### config.mk
export PLATFORM = asap7
export DESIGN_NAME = ivector_arb_flat
export DESIGN_NICKNAME = d
export VERILOG_FILES = /design/src/rtl/ivector_arb_if.sv /design/src/rtl/ivector_arb.sv /design/src/flat_wrapper.sv
export SDC_FILE = /design/constraint.sdc
export NUM_CORES = 1
export LEC_CHECK = 0
export CAP_MARGIN = 10
export CORE_ASPECT_RATIO = 0.8
export CORE_MARGIN = 1.2
export CORE_UTILIZATION = 50
export CORNER = TC
export DETAILED_ROUTE_END_ITERATION = 12
export DONT_BUFFER_PORTS = 1
export GPL_TIMING_DRIVEN = 0
export PLACE_DENSITY_LB_ADDON = 0.2
export SKIP_LAST_GASP = 1
export SLEW_MARGIN = 10
export SYNTH_ARGS = -nofsm -noshare
export SYNTH_HDL_FRONTEND = slang
export SYNTH_SLANG_ARGS = --single-unit
### constraint.sdc
# times in ps, capacitances in fF
create_clock -name CLK -period 305 [get_ports CLK]
set_input_delay 0 -clock CLK [delete_from_list [all_inputs] [get_ports CLK]]
set_output_delay 0 -clock CLK [all_outputs]
set_load 3 [all_outputs]
### src/rtl/ivector_arb_if.sv
// Request/indication bundle for ivector_arb: say(meth, v) in, heard(meth, v) out.
interface ivector_arb_if #(
    parameter int CHANNELS   = 10,
    parameter int DATA_WIDTH = 32,
    parameter int METH_WIDTH = 32
);
    logic                  say__ENA;
    logic [METH_WIDTH-1:0] say_meth;
    logic [DATA_WIDTH-1:0] say_v;
    logic                  say__RDY;
    logic                  heard__ENA;
    logic [METH_WIDTH-1:0] heard_meth;
    logic [DATA_WIDTH-1:0] heard_v;
    logic                  heard__RDY;
    logic [CHANNELS-1:0]   occupancy;

    modport slave (
        input  say__ENA, say_meth, say_v, heard__RDY,
        output say__RDY, heard__ENA, heard_meth, heard_v, occupancy
    );
    modport master (
        output say__ENA, say_meth, say_v, heard__RDY,
        input  say__RDY, heard__ENA, heard_meth, heard_v, occupancy
    );
endinterface

### src/rtl/ivector_arb.sv
// Per-channel FIFOs steered by meth, drained by one output arbiter.
// IVECTOR_ARB_ROUND_ROBIN_EN selects round-robin grant; otherwise fixed lowest-index priority.
module ivector_arb_chan #(
    parameter int DEPTH      = 2,
    parameter int DATA_WIDTH = 32
) (
    input  logic                  clk_i,
    input  logic                  rst_i,
    input  logic                  push_i,
    input  logic                  pop_i,
    input  logic [DATA_WIDTH-1:0] din_i,
    output logic [DATA_WIDTH-1:0] head_o,
    output logic                  full_o,
    output logic                  nempty_o,
    output logic                  occ_o
);
    localparam int PW = (DEPTH > 1) ? $clog2(DEPTH) : 1;
    localparam int CW = $clog2(DEPTH + 1);

    logic [DATA_WIDTH-1:0] mem_q [DEPTH];
    logic [PW-1:0]         wptr_q, wptr_d, rptr_q, rptr_d;
    logic [CW-1:0]         cnt_q, cnt_d;
    logic                  occ_q;

    function automatic logic [PW-1:0] wrap_inc(input logic [PW-1:0] p);
        return (p == PW'(DEPTH - 1)) ? '0 : p + 1'b1;
    endfunction

    always_comb begin
        wptr_d = wptr_q;
        rptr_d = rptr_q;
        cnt_d  = cnt_q;
        if (push_i) wptr_d = wrap_inc(wptr_q);
        if (pop_i)  rptr_d = wrap_inc(rptr_q);
        case ({push_i, pop_i})
            2'b10:   cnt_d = cnt_q + 1'b1;
            2'b01:   cnt_d = cnt_q - 1'b1;
            default: cnt_d = cnt_q;
        endcase
    end

    always_ff @(posedge clk_i) begin
        if (rst_i) begin
            wptr_q <= '0;
            rptr_q <= '0;
            cnt_q  <= '0;
            occ_q  <= 1'b0;
        end else begin
            wptr_q <= wptr_d;
            rptr_q <= rptr_d;
            cnt_q  <= cnt_d;
            occ_q  <= (cnt_d != '0);
        end
    end

    // Storage needs no reset; pointers/count define what is valid.
    always_ff @(posedge clk_i) begin
        if (push_i) mem_q[wptr_q] <= din_i;
    end

    assign head_o   = mem_q[rptr_q];
    assign full_o   = (cnt_q == CW'(DEPTH));
    assign nempty_o = (cnt_q != '0);
    assign occ_o    = occ_q;
endmodule

module ivector_arb #(
    parameter int CHANNELS   = 10,
    parameter int DEPTH      = 2,
    parameter int DATA_WIDTH = 32,
    parameter int METH_WIDTH = 32
) (
    input  logic          CLK,
    input  logic          RST,
    ivector_arb_if.slave  bus
);
    localparam int GW = (CHANNELS > 1) ? $clog2(CHANNELS) : 1;

    logic [CHANNELS-1:0]                 full, nempty, push, pop, occ;
    logic [CHANNELS-1:0][DATA_WIDTH-1:0] head;
    logic                                in_range, any, fire;
    logic [GW-1:0]                       sel, g;

    assign in_range     = (bus.say_meth < METH_WIDTH'(CHANNELS));
    assign sel          = bus.say_meth[GW-1:0];
    assign bus.say__RDY = in_range ? !full[sel] : 1'b1;

`ifdef IVECTOR_ARB_ROUND_ROBIN_EN
    logic [GW-1:0] rr_q, rr_d;
    int            idx;

    // First non-empty channel at or after rr_q, wrapping.
    always_comb begin
        g   = '0;
        any = 1'b0;
        idx = 0;
        for (int k = 0; k < CHANNELS; k++) begin
            idx = int'(rr_q) + k;
            if (idx >= CHANNELS) idx = idx - CHANNELS;
            if (!any && nempty[GW'(idx)]) begin
                any = 1'b1;
                g   = GW'(idx);
            end
        end
    end

    always_comb begin
        rr_d = rr_q;
        if (fire) rr_d = (g == GW'(CHANNELS - 1)) ? '0 : g + 1'b1;
    end

    always_ff @(posedge CLK) begin
        if (RST) rr_q <= '0;
        else     rr_q <= rr_d;
    end
`else
    always_comb begin
        g   = '0;
        any = |nempty;
        for (int k = CHANNELS - 1; k >= 0; k--) begin
            if (nempty[GW'(k)]) g = GW'(k);
        end
    end
`endif

    // Nothing fires while reset is being applied.
    assign fire           = any && bus.heard__RDY && !RST;
    assign bus.heard__ENA = fire;
    assign bus.heard_meth = fire ? METH_WIDTH'(g) : '0;
    assign bus.heard_v    = fire ? head[g] : '0;
    assign bus.occupancy  = occ;

    for (genvar i = 0; i < CHANNELS; i++) begin : g_chan
        assign push[i] = bus.say__ENA && in_range && (sel == GW'(i)) && !full[i];
        assign pop[i]  = fire && (g == GW'(i));

        ivector_arb_chan #(
            .DEPTH      (DEPTH),
            .DATA_WIDTH (DATA_WIDTH)
        ) u_chan (
            .clk_i    (CLK),
            .rst_i    (RST),
            .push_i   (push[i]),
            .pop_i    (pop[i]),
            .din_i    (bus.say_v),
            .head_o   (head[i]),
            .full_o   (full[i]),
            .nempty_o (nempty[i]),
            .occ_o    (occ[i])
        );
    end
endmodule

### src/flat_wrapper.sv
// flat-port wrapper written by rule: the top's interface ports become plain ports
module ivector_arb_flat 
#(
    parameter int CHANNELS   = 10,
    parameter int DEPTH      = 2,
    parameter int DATA_WIDTH = 32,
    parameter int METH_WIDTH = 32
)
  (CLK, RST, bus_say__ENA, bus_say_meth, bus_say_v, bus_heard__RDY, bus_say__RDY, bus_heard__ENA, bus_heard_meth, bus_heard_v, bus_occupancy);
  ivector_arb_if #(.CHANNELS(CHANNELS), .DATA_WIDTH(DATA_WIDTH), .METH_WIDTH(METH_WIDTH)) bus_i ();
  input  logic CLK;
  input  logic RST;
  input wire logic [$bits(bus_i.say__ENA)-1:0] bus_say__ENA;
  input wire logic [$bits(bus_i.say_meth)-1:0] bus_say_meth;
  input wire logic [$bits(bus_i.say_v)-1:0] bus_say_v;
  input wire logic [$bits(bus_i.heard__RDY)-1:0] bus_heard__RDY;
  output wire logic [$bits(bus_i.say__RDY)-1:0] bus_say__RDY;
  output wire logic [$bits(bus_i.heard__ENA)-1:0] bus_heard__ENA;
  output wire logic [$bits(bus_i.heard_meth)-1:0] bus_heard_meth;
  output wire logic [$bits(bus_i.heard_v)-1:0] bus_heard_v;
  output wire logic [$bits(bus_i.occupancy)-1:0] bus_occupancy;
  assign bus_i.say__ENA = bus_say__ENA;
  assign bus_i.say_meth = bus_say_meth;
  assign bus_i.say_v = bus_say_v;
  assign bus_i.heard__RDY = bus_heard__RDY;
  assign bus_say__RDY = bus_i.say__RDY;
  assign bus_heard__ENA = bus_i.heard__ENA;
  assign bus_heard_meth = bus_i.heard_meth;
  assign bus_heard_v = bus_i.heard_v;
  assign bus_occupancy = bus_i.occupancy;
  ivector_arb #(.CHANNELS(CHANNELS), .DEPTH(DEPTH), .DATA_WIDTH(DATA_WIDTH), .METH_WIDTH(METH_WIDTH)) u_core (.CLK(CLK), .RST(RST), .bus(bus_i));
endmodule
==> qor.yml, run 1 <==
setup_viol: 236
viasPerCell: 7.856
drv_slew: 0
cts.sinks: 566
drt-wirelength-per-cell_um: 2.728
initial_core_util: 0.5085
die_area_um2: 937.2
drive_gt1_frac: 0.4410
hold_depth: 6
critPathTopFamily: "simple AND/OR/NAND/NOR gates"
path_buf_inv: 3
grt_max_degree: 26
grt_overflow_total: 0
hold_path.class: "in2reg"
setup_ws_ps: -165.1
synth_cell_types: 40
synth_top_cell_by_area: "DFFHQNx1"
vias: 30190
maxCapViolations: 0
crit_cells: 10
worstPathMaxFanout: 10
ys_top_cells_by_area: "DFFHQNx1 (42%), NAND2x1 (12%), OA21x2 (10%)"
synthArstFlopShare: 0
synth_top_cells_by_count: "DFFHQNx1 (566), NAND2x1 (538), OA21x2 (397), INVx1 (302), OA211x2 (267)"
cts_buffers: 29
die_x_um: 33.93
cp.arrival_ps: 470
area_delta_synth_final_pct: 17.29
drtAntennaViolNets: 0
diodes: 0
cp_slowest_cell: "DFFHQNx1"
grt_usage: 0.1257
synth_seq_cells: 566
synth-seq-area-share: 0.4151
reg2reg_depth: 12
cts_htree_levels: 1
syn_area_um2: 397.6
syn_avg_cell_area_um2: 0.1260
dr_wl_m3_um: 4813
crit_top_cell: "BUFx12f"
clockBufferDepth: 3
gp_congestion: 0.6251
fmax_mhz: 2127
yosys_warnings: 1
violations: "setup timing"
max_slew_margin: 0.6873
fin_hold_ws_ps: 7.750
cp_slowest_stage_delay_ps: 55
die_height_um: 27.62
status: "complete, but fails checks"
fin_crit_sh: 1.541
first_pass_iters: 4
synth_cells: 3156
grt_pass1_vias: 26362
totalWireLength_um: 10480
cts_root_buffer: "BUFx8"
yosys.area.top_type_share: 0.4151
rsz0062_at_grt: "yes"
leakage_nw: 567.8
fin_worst_skew_ps: 11.02
grt_pass1_wl_um: 14890
end_kind: "primary output"
pwr_density_cell_nw_per_um2: 8500
path_cells: "BUFx6f, AND4x1, AND3x4, AOI211x1, AND2x4, BUFx12f, BUFx12f, OA211x2, OR3x1, AO22x2"
final_hold_viol_count: 0
cts_tree: "built"
num_rows: 92
required_ps: 305
port_buffers: 0
coreArea_um2: 782.0
fin_nets: 3658
io_pins: 144
wl_m4_um: 1323
worst_slew_pin_slew_ps: 100.1
wirelength_m2_um: 4179
multi_input_area_um2: 199.0
clkSlewWorstSetupHoldPaths_ps: 18
clk_latency_ps: 104
drt_iter0_drc: 610
yosysMostFrequentCell: "DFFHQNx1"
layoutNonFillerInstCount: 3843
post-route-min-period_ps: 470.1
dp_hpwl_um: 7676
start_kind: "flip-flop"
criticalPathCategory: "reg2out"
route.detailed.drc: 0
seqCellArea_um2: 165.1
fillers: 3851
dp.cells: 3415
ir_drop_mv: 4.883
synth_flop_cell: "DFFHQNx1"
area by class of cell:
type / count / share of cell area
multi-input cells: 1986 / 0.4267
flip-flops and latches: 566 / 0.3540
repair buffers: 376 / 0.07519
plain buffers: 300 / 0.06969
inverters: 302 / 0.02867
clock buffers: 45 / 0.02651
well taps: 231 / 0.01444
tie cells: 29 / 0.002720
clock inverters: 8 / 0.002126
routing by layer:
layer	track usage	vias to the layer above	share of wire
M1	-	11283	-
M2	0.3154	16789	0.40
M3	0.2480	1955	0.46
M4	0.03637	155	0.13
M5	0.01183	8	0.015
M6	0	0	0.00038
M7	0	-	0
tightest hold or removal path: stages:
cell	delay, ps
OR4x1	14
NOR2x1	13
AND4x1	22
AND5x1	27
OA211x2	30
BUFx2	19
cells by family after synthesis:
kind of cell           after synthesis  share of synthesized area
AND/OR/NAND/NOR                    972                     0.2197
XOR/XNOR                            29                    0.01170
flip-flops                         566                     0.4151
other                                1                  0.0001100
AO/OA/AOI/OAI                      982                     0.2576
buffers and inverters              606                    0.09574
sequential cells by signal (all words and copies together) (netlist names), named ones only:
signal,cells
u_core.g_chan.u_chan.occ_o,10
u_core.g_chan.u_chan.cnt_q,20
u_core.g_chan.u_chan.mem_q,512
u_core.g_chan.u_chan.wptr_q,8
u_core.g_chan.u_chan.rptr_q,8
per-stage QoR:
step                area (um2)  setup WS [ps]  total power, mW  setup TNS (ps)  utilization
floorplan                399.8         -31.83            2.316           -1162            -
CTS                      454.4         -167.1            3.966           -7531       0.5811
global placement         406.5         -108.7            2.326          -10181       0.5198
detailed placement       406.5         -111.7            2.327          -12000       0.5198
finish                   466.4         -165.1            3.964           -9063       0.5964
global route             466.4         -171.6            4.031          -10728       0.5964
where the power goes:
group / switching (mW) / internal (mW) / total (mW)
sequential: 0.0000000429 / 2.19 / 2.19
combinational: 0.0703 / 0.0549 / 0.126
clock: 0.782 / 0.870 / 1.65
path summary, 6_finish.rpt:
kind | start | to | slack [ps]
hold / removal | bus_say_meth[16] | u_core.g_chan[8].u_chan.cnt_q[0]$_SDFF_PP0_ | 8
setup / recovery | u_core.g_chan[0].u_chan.cnt_q[0]$_SDFF_PP0_ | bus_heard_v[25] | -165
setup reg to reg | u_core.g_chan[6].u_chan.cnt_q[0]$_SDFF_PP0_ | u_core.g_chan[0].u_chan.cnt_q[0]$_SDFF_PP0_ | -62
hold reg to reg | u_core.g_chan[4].u_chan.mem_q[1][31]$_DFFE_PP_ | u_core.g_chan[4].u_chan.mem_q[1][31]$_DFFE_PP_ | 54
timing repair:
action | CTS | global route
gates resized for setup | 240 | 174
pin swaps | 87 | 41
cloned | 19 | 19
setup endpoints to repair | 350 | 473
hold buffers | 231 | 0
hold endpoints to repair | 566 | 0
setup buffers | 73 | 44
cell usage in the layout (no fill, tap or decap), drive strengths merged:
cell and count:
AND2 40, AND3 94, AND4 16, AND5 3, AO21 266, AO211 1
AO22 32, AO31 1, AOI21 11, AOI211 3, BUF 721, CKINVDC 1
DFFHQN 566, INV 309, NAND2 544, NAND3 7, NOR2 150, NOR3 2
OA21 397, OA211 267, OA31 1, OAI21 3, OR2 15, OR3 79
OR4 21, OR5 4, TIELO 29, XNOR2 26, XOR2 3
(Power assumes the default switching activity.)
==> inputs of run 2 (changes only) <==
- CORE_MARGIN: 1.2 -> 1
==> run 2 against run 1 <==
Effect of this change:
- the run still ends with setup timing unresolved
- clock power shrank 4%
- first-iteration DRC count rose by 3.6%
- combinational power barely moved
- sequential power is essentially flat
- power decreased by 1.5%
- worst hold slack worse by 3.0 ps
- fmax hardly changed
- register-to-register slack worse by 32 ps
- die area is 2.6% lower
- flip-flop and latch count is the same
- clock skew up 0.49 ps
- critical path type unchanged
==> qor.yml, run 2 (synthesis results as in run 1) <==
status: "complete, but fails checks"  # unchanged
violations: "setup timing"  # unchanged
final_common_cell: "DFFHQNx1"  # unchanged
cts_tree: "built"  # unchanged
dpl_cell_area_um2: 406.5  # about the same
hold_depth: 7  # was 6
path_cells: "BUFx3, AND4x1, AND3x4, AOI211x1, AND2x4, BUFx12f, BUFx12f, OA211x2, OR3x1, AO22x2"  # was BUFx6f, AND4x1, AND3x4, AOI211x1, AND2x4, BUFx12f, BUFx12f, OA211x2, OR3x1, AO22x2
dp_hpwl_um: 7670  # was 7676 um
clk_latency_ps: 103  # was 104 ps
grt_pass1_wl_um: 14860  # was 14890 um
r2r_end: "u_core.g_chan[3].u_chan.cnt_q[0]$_SDFF_PP0_"  # was u_core.g_chan[0].u_chan.cnt_q[0]$_SDFF_PP0_
grt_overflow_total: 0  # unchanged
fin_nets: 3634  # was 3658
setup_ws_ps: -165.0  # was -165.1 ps
vias: 30129  # was 30190
final_hold_viol_count: 0  # unchanged
path_buf_inv: 3  # unchanged
clockBufferDepth: 3  # unchanged
first_pass_iters: 4  # unchanged
cp_slowest_cell: "DFFHQNx1"  # unchanged
port_buffers: 0  # unchanged
cp.arrival_ps: 470  # about the same
setup_viol: 411  # was 236
cts_root_buffer: "BUFx8"  # unchanged
start_kind: "flip-flop"  # unchanged
crit_top_cell: "BUFx12f"  # unchanged
grt_pass1_vias: 26313  # was 26362
critPathTopFamily: "simple AND/OR/NAND/NOR gates"  # unchanged
drive_gt1_frac: 0.4316  # was 0.4410
timing.rr.start: "u_core.g_chan[6].u_chan.cnt_q[0]$_SDFF_PP0_"  # unchanged
drtAntennaViolNets: 0  # unchanged
fmax_mhz: 2128  # was 2127 MHz
drt_iter0_drc: 632  # was 610
cts.sinks: 566  # unchanged
coreArea_um2: 790.5  # was 782.0 um2
drv_slew: 0  # unchanged
cts_buffers: 29  # unchanged
worst_slew_pin_slew_ps: 89.65  # was 100.1 ps
end_kind: "primary output"  # unchanged
diodes: 0  # unchanged
initial_core_util: 0.5030  # was 0.5085
cts_htree_levels: 1  # unchanged
rrSetupSlack_ps: -94  # was -62 ps
leakage_nw: 543.1  # was 567.8 nW
reg2reg_depth: 15  # was 12
criticalPathCategory: "reg2out"  # unchanged
required_ps: 305  # about the same
hold_path.startpoint: "RST"  # was bus_say_meth[16]
fillers: 3965  # was 3851
final_cell_mix: "DFFHQNx1 (564), NAND2x1 (525), BUFx2 (430), OA21x2 (397), INVx1 (295)"  # was DFFHQNx1 (563), NAND2x1 (509), BUFx2 (412), OA21x2 (397), INVx1 (295)
totalWireLength_um: 10300  # was 10480 um
grt_max_degree: 26  # unchanged
post-route-min-period_ps: 470.0  # was 470.1 ps
pwr_density_cell_nw_per_um2: 8537  # was 8500 nW/um2
cp_slowest_stage_delay_ps: 56  # was 55 ps
maxCapViolations: 0  # unchanged
die_height_um: 27.22  # was 27.62 um
largest-register: "u_core.g_chan.u_chan.mem_q"  # unchanged
final_core_util: 0.5787  # was 0.5964
max_slew_margin: 0.7198  # was 0.6873
gp_congestion: 0.6337  # was 0.6251
drt-wirelength-per-cell_um: 2.694  # was 2.728 um
num_rows: 93  # was 92
rsz0062_at_grt: "yes"  # unchanged
die_area_um2: 912.7  # was 937.2 um2
grt_usage: 0.1303  # was 0.1257
die_x_um: 33.53  # was 33.93 um
hold_end: "u_core.g_chan[3].u_chan.occ_o$_SDFF_PP0_"  # was u_core.g_chan[8].u_chan.cnt_q[0]$_SDFF_PP0_
clkSlewWorstSetupHoldPaths_ps: 18  # about the same
worstPathMaxFanout: 10  # unchanged
ir_drop_mv: 5.191  # was 4.883 mV
area_delta_synth_final_pct: 15.04  # was 17.29%
largest_reg_flops: 512  # unchanged
viasPerCell: 7.883  # was 7.856
io_pins: 144  # unchanged
fin_worst_skew_ps: 11.51  # was 11.02 ps
fin_crit_sh: 1.541  # about the same
final_area_um2: 457.4  # was 466.4 um2
hold_path.class: "in2reg"  # unchanged
route.detailed.drc: 0  # unchanged
## run 2: changes by cell type in the layout (fill, tap and decap cells not counted), moves of 3 or more
cell     delta
INVx3       -3
NAND2x1    +16
BUFx2      +18
BUFx3      +13
NAND2x2    -16
BUFx6f     -27
BUFx12f    -16
BUFx4f      -6
## run 2: worst max-delay path by stage
stage                           end  slack, ps  cells past startpoint                                   startpoint
floorplan           bus_heard_v[10]        -32                      9  u_core.g_chan[2].u_chan.cnt_q[0]$_SDFF_PP0_
global placement    bus_heard_v[28]       -103                      9  u_core.g_chan[2].u_chan.cnt_q[0]$_SDFF_PP0_
detailed placement  bus_heard_v[28]       -105                      9  u_core.g_chan[2].u_chan.cnt_q[1]$_SDFF_PP0_
CTS                 bus_heard_v[15]       -165                     10  u_core.g_chan[0].u_chan.cnt_q[1]$_SDFF_PP0_
global route        bus_heard_v[15]       -178                     11  u_core.g_chan[2].u_chan.cnt_q[1]$_SDFF_PP0_
finish              bus_heard_v[16]       -165                     10  u_core.g_chan[2].u_chan.cnt_q[1]$_SDFF_PP0_
## run 2: cell type report
class	instances	area, um2	area share
Timing Repair Buffer	351	30.49	0.06665
Inverter	302	13.34	0.02916
Buffer	301	30.15	0.06591
Multi-Input combinational cell	1986	197.8	0.4325
Clock buffer	47	11.82	0.02585
Sequential cell	566	165.1	0.3609
Tie cell	29	1.268	0.002773
Clock inverter	7	0.6707	0.001466
Tap cell	233	6.794	0.01485
## run 2: metal layers
metal,routed length (um),global-route usage
M2,4131,0.3308
M3,4770,0.2584
M4,1180,0.02949
M5,196,0.01629
M6,18,0
M7,0,0
## run 2: power breakdown
group	switching, mW	internal, mW
Combinational	0.0697	0.0541
Sequential	0.0000000429	2.19
Clock	0.776	0.818
Total	0.846	3.06
## run 2: worst reg2reg max path, stage by stage, from the launching register on
cell and delay [ps]:
DFFHQNx1 57, BUFx6f 22, BUFx6f 15, BUFx4f 15, BUFx6f 15, BUFx6f 16
NAND2x2 10, OR5x1 46, AOI21x1 18, BUFx6f 25, BUFx3 22, BUFx6f 16
AND3x4 26, XNOR2x2 35, XNOR2x2 28, AND2x2 19
## run 2: what timing repair did
action | CTS | global route
setup endpoints to repair | 349 | 505
pin swaps | 71 | 36
cloned | 14 | 6
hold buffers | 228 | 0
setup buffers | 77 | 34
gates resized for setup | 175 | 78
hold endpoints to repair | 566 | 0
## run 2: stage by stage
step / setup slack, ps / instances / total power [mW] / hold slack (ps) / TNS, ps
finish: -165.0 / 3822 / 3.905 / 4.715 / -14664
global placement: -103.4 / 3417 / 2.327 / 8.436 / -10653
CTS: -165.3 / 3787 / 3.911 / 0.03973 / -9362
global route: -178.3 / 3822 / 3.969 / 3.731 / -17856
detailed placement: -104.8 / 3417 / 2.327 / 8.941 / -12509
floorplan: -31.83 / 3184 / 2.316 / 6.111 / -1162
==> inputs of run 3 (changes only) <==
- CORE_MARGIN: 1 -> default
- CORE_UTILIZATION: 50 -> 64
- clock period: 305 -> 486 ps (I/O delays scaled with it)
==> run 3 against run 2 <==
Effect of this change:
- the run now ends clean
- sequential power decreased by 37%
- flip-flop and latch count unchanged
- power decreased by 36%
- design area decreased by 3.3%
- first-iteration DRC count increased by 3.0%
- critical endpoint is now bus_heard_v[23]
- largest cell class unchanged
- highest routed layer unchanged
==> qor.yml, run 3 (synthesis results as in run 1) <==
cp_slowest_cell: "DFFHQNx1"  # unchanged
hold_path.startpoint: "bus_say_v[31]"  # was RST
fin_nets: 3596  # was 3634
clockBufferDepth: 3  # unchanged
pwr_density_cell_nw_per_um2: 5608  # was 8537 nW/um2
first_pass_iters: 4  # unchanged
path_buf_inv: 3  # unchanged
drtAntennaViolNets: 0  # unchanged
critPathTopFamily: "simple AND/OR/NAND/NOR gates"  # unchanged
critPathLaunch: "u_core.g_chan[2].u_chan.cnt_q[1]$_SDFF_PP0_"  # unchanged
final_cell_mix: "DFFHQNx1 (565), NAND2x1 (537), BUFx2 (533), OA21x2 (397), INVx1 (302)"  # was DFFHQNx1 (564), NAND2x1 (525), BUFx2 (430), OA21x2 (397), INVx1 (295)
final_hold_viol_count: 0  # unchanged
grt_max_degree: 26  # unchanged
start_kind: "flip-flop"  # unchanged
drt_iter0_drc: 651  # was 632
num_rows: 82  # was 93
power.total_mw: 2.481  # was 3.905 mW
coreArea_um2: 615.7  # was 790.5 um2
fin_worst_skew_ps: 14.42  # was 11.51 ps
totalWireLength_um: 9596  # was 10300 um
path_cells: "BUFx3, AND4x1, AND3x4, AOI211x1, AND2x4, BUFx12f, BUFx6f, OA211x2, OR3x1, AO22x2"  # was BUFx3, AND4x1, AND3x4, AOI211x1, AND2x4, BUFx12f, BUFx12f, OA211x2, OR3x1, AO22x2
maxCapViolations: 0  # unchanged
drv_slew: 0  # unchanged
clkSlewWorstSetupHoldPaths_ps: 22  # was 18 ps
grt_pass1_wl_um: 14220  # was 14860 um
fin_crit_sh: 0.9893
hold_end: "u_core.g_chan[4].u_chan.mem_q[1][31]$_DFFE_PP_"  # was u_core.g_chan[3].u_chan.occ_o$_SDFF_PP0_
seqPwrFrac: 0.553  # was 0.560
cts.sinks: 566  # unchanged
die_x_um: 29.87  # was 33.53 um
combPwrFrac: 0.031  # was 0.032
clk_latency_ps: 107  # was 103 ps
largest-register: "u_core.g_chan.u_chan.mem_q"  # unchanged
cts_buffers: 29  # unchanged
worstPathMaxFanout: 10  # unchanged
drive_gt1_frac: 0.4137  # was 0.4316
dp_hpwl_um: 7217  # was 7670 um
cts_htree_levels: 1  # unchanged
viasPerCell: 7.917  # was 7.883
die_height_um: 24.29  # was 27.22 um
cts_tree: "built"  # unchanged
io_pins: 144  # unchanged
max_slew_margin: 0.6504  # was 0.7198
cts_root_buffer: "BUFx8"  # unchanged
criticalPathCategory: "reg2out"  # unchanged
drt-wirelength-per-cell_um: 2.554  # was 2.694 um
worst_slew_pin_slew_ps: 111.9  # was 89.65 ps
grt_usage: 0.1539  # was 0.1303
switchingPower_mw: 0.5304  # was 0.8457 mW
rrSetupSlack_ps: 86  # was -94 ps
die_area_um2: 725.6  # was 912.7 um2
status: "finished, final reports clean"  # was complete, but fails checks
route.detailed.drc: 0  # unchanged
setup_viol: 0  # was 411
diodes: 0  # unchanged
grt_pass1_vias: 26601  # was 26313
final_core_util: 0.7185  # was 0.5787
final_common_cell: "DFFHQNx1"  # unchanged
post-route-min-period_ps: 480.8
r2r_end: "u_core.g_chan[5].u_chan.cnt_q[1]$_SDFF_PP0_"  # was u_core.g_chan[3].u_chan.cnt_q[0]$_SDFF_PP0_
grt_overflow_total: 0  # unchanged
required_ps: 486  # was 305 ps
vias: 29746  # was 30129
cp.arrival_ps: 481  # was 470 ps
largest_reg_flops: 512  # unchanged
final_area_um2: 442.4  # was 457.4 um2
area_delta_synth_final_pct: 11.26  # was 15.04%
rsz0062_at_grt: "yes"  # unchanged
p_clk_frac: 0.416  # was 0.408
hold_path.class: "in2reg"  # unchanged
gp_congestion: 0.6142  # was 0.6337
timing.rr.start: "u_core.g_chan[2].u_chan.cnt_q[1]$_SDFF_PP0_"  # was u_core.g_chan[6].u_chan.cnt_q[0]$_SDFF_PP0_
ir_drop_mv: 3.646  # was 5.191 mV
hold_depth: 7  # unchanged
cp_slowest_stage_delay_ps: 62  # was 56 ps
internal-power_mw: 1.950  # was 3.059 mW
port_buffers: 0  # unchanged
end_kind: "primary output"  # unchanged
initial_core_util: 0.6458  # was 0.5030
leakage_nw: 501.4  # was 543.1 nW
fmax_mhz: 2080
reg2reg_depth: 10  # was 15
swShare: 0.2138  # was 0.2166
dpl_cell_area_um2: 404.9  # was 406.5 um2
==> run 3: changes by cell type in the layout (fill, tap and decap cells not counted), moves of 12 or more <==
| cell | change |
|---|---|
| AND3x1 | +13 |
| AND3x4 | -12 |
| BUFx12f | -27 |
| BUFx2 | +103 |
| BUFx3 | -70 |
| BUFx4f | -15 |
| BUFx6f | -32 |
| NAND2x1 | +12 |
| NAND2x2 | -14 |
==> run 3: worst max path at each step <==
stage               depth (start not counted)                                           to  slack, ps
CTS                                        11                              bus_heard_v[27]         -2
detailed placement                          9                              bus_heard_v[27]         69
floorplan                                   7  u_core.g_chan[4].u_chan.cnt_q[0]$_SDFF_PP0_        148
global route                               10                              bus_heard_v[16]         -2
global placement                            9                              bus_heard_v[27]         69
finish                                     10                              bus_heard_v[23]          5
==> run 3: power groups by stage <==
stage,combinational [mW],sequential (mW),clock [mW]
detailed placement,0.0366,1.42,0
global route,0.0803,1.37,1.06
CTS,0.0761,1.38,1.03
floorplan,0.0304,1.42,0
global placement,0.0364,1.42,0
finish,0.0776,1.37,1.03
==> run 3: tightest hold or removal path, stage by stage <==
cell	delay, ps
BUFx2	15
BUFx2	18
BUFx2	17
BUFx2	18
BUFx2	27
NOR2x1	15
AOI21x1	8
==> run 3: cell type report <==
type / count / area, um2
Multi-Input combinational cell: 1983 / 194.7
Timing Repair Buffer: 314 / 23.17
Inverter: 302 / 13.21
Tap cell: 206 / 6.007
Tie cell: 29 / 1.268
Clock buffer: 45 / 12.35
Buffer: 303 / 25.88
Sequential cell: 566 / 165.1
Clock inverter: 9 / 0.7873
Fill cell: 3031 / 173.3
==> run 3: stage by stage <==
stage / hold slack, ps / setup WS (ps) / setup TNS [ps] / std cells
floorplan: 6.111 / 148.0 / 0 / 3184
global placement: 8.738 / 69.34 / 0 / 3390
detailed placement: 8.943 / 69.16 / 0 / 3390
CTS: 0.06478 / -2.123 / -5.890 / 3745
global route: 2.309 / -2.024 / -7.810 / 3757
finish: 4.891 / 5.220 / 0 / 3757
==> run 3: layer usage <==
metal | wire length, um | vias to the layer above | global-route usage
M6 | 6 | 0 | 0
M3 | 4639 | 2172 | 0.3221
M5 | 232 | 2 | 0.02227
M4 | 1236 | 213 | 0.03441
M1 | - | 11160 | -
M7 | 0 | - | 0
M2 | 3480 | 16199 | 0.3681
==> run 3: repair_timing <==
action / CTS / global route
resized for setup: 11 / 19
setup buffers: 5 / 11
pin swaps: 5 / 7
hold endpoints to repair: 566 / 0
endpoints found under the setup margin: 32 / 32
cloned: 0 / 1
hold buffers: 297 / 0
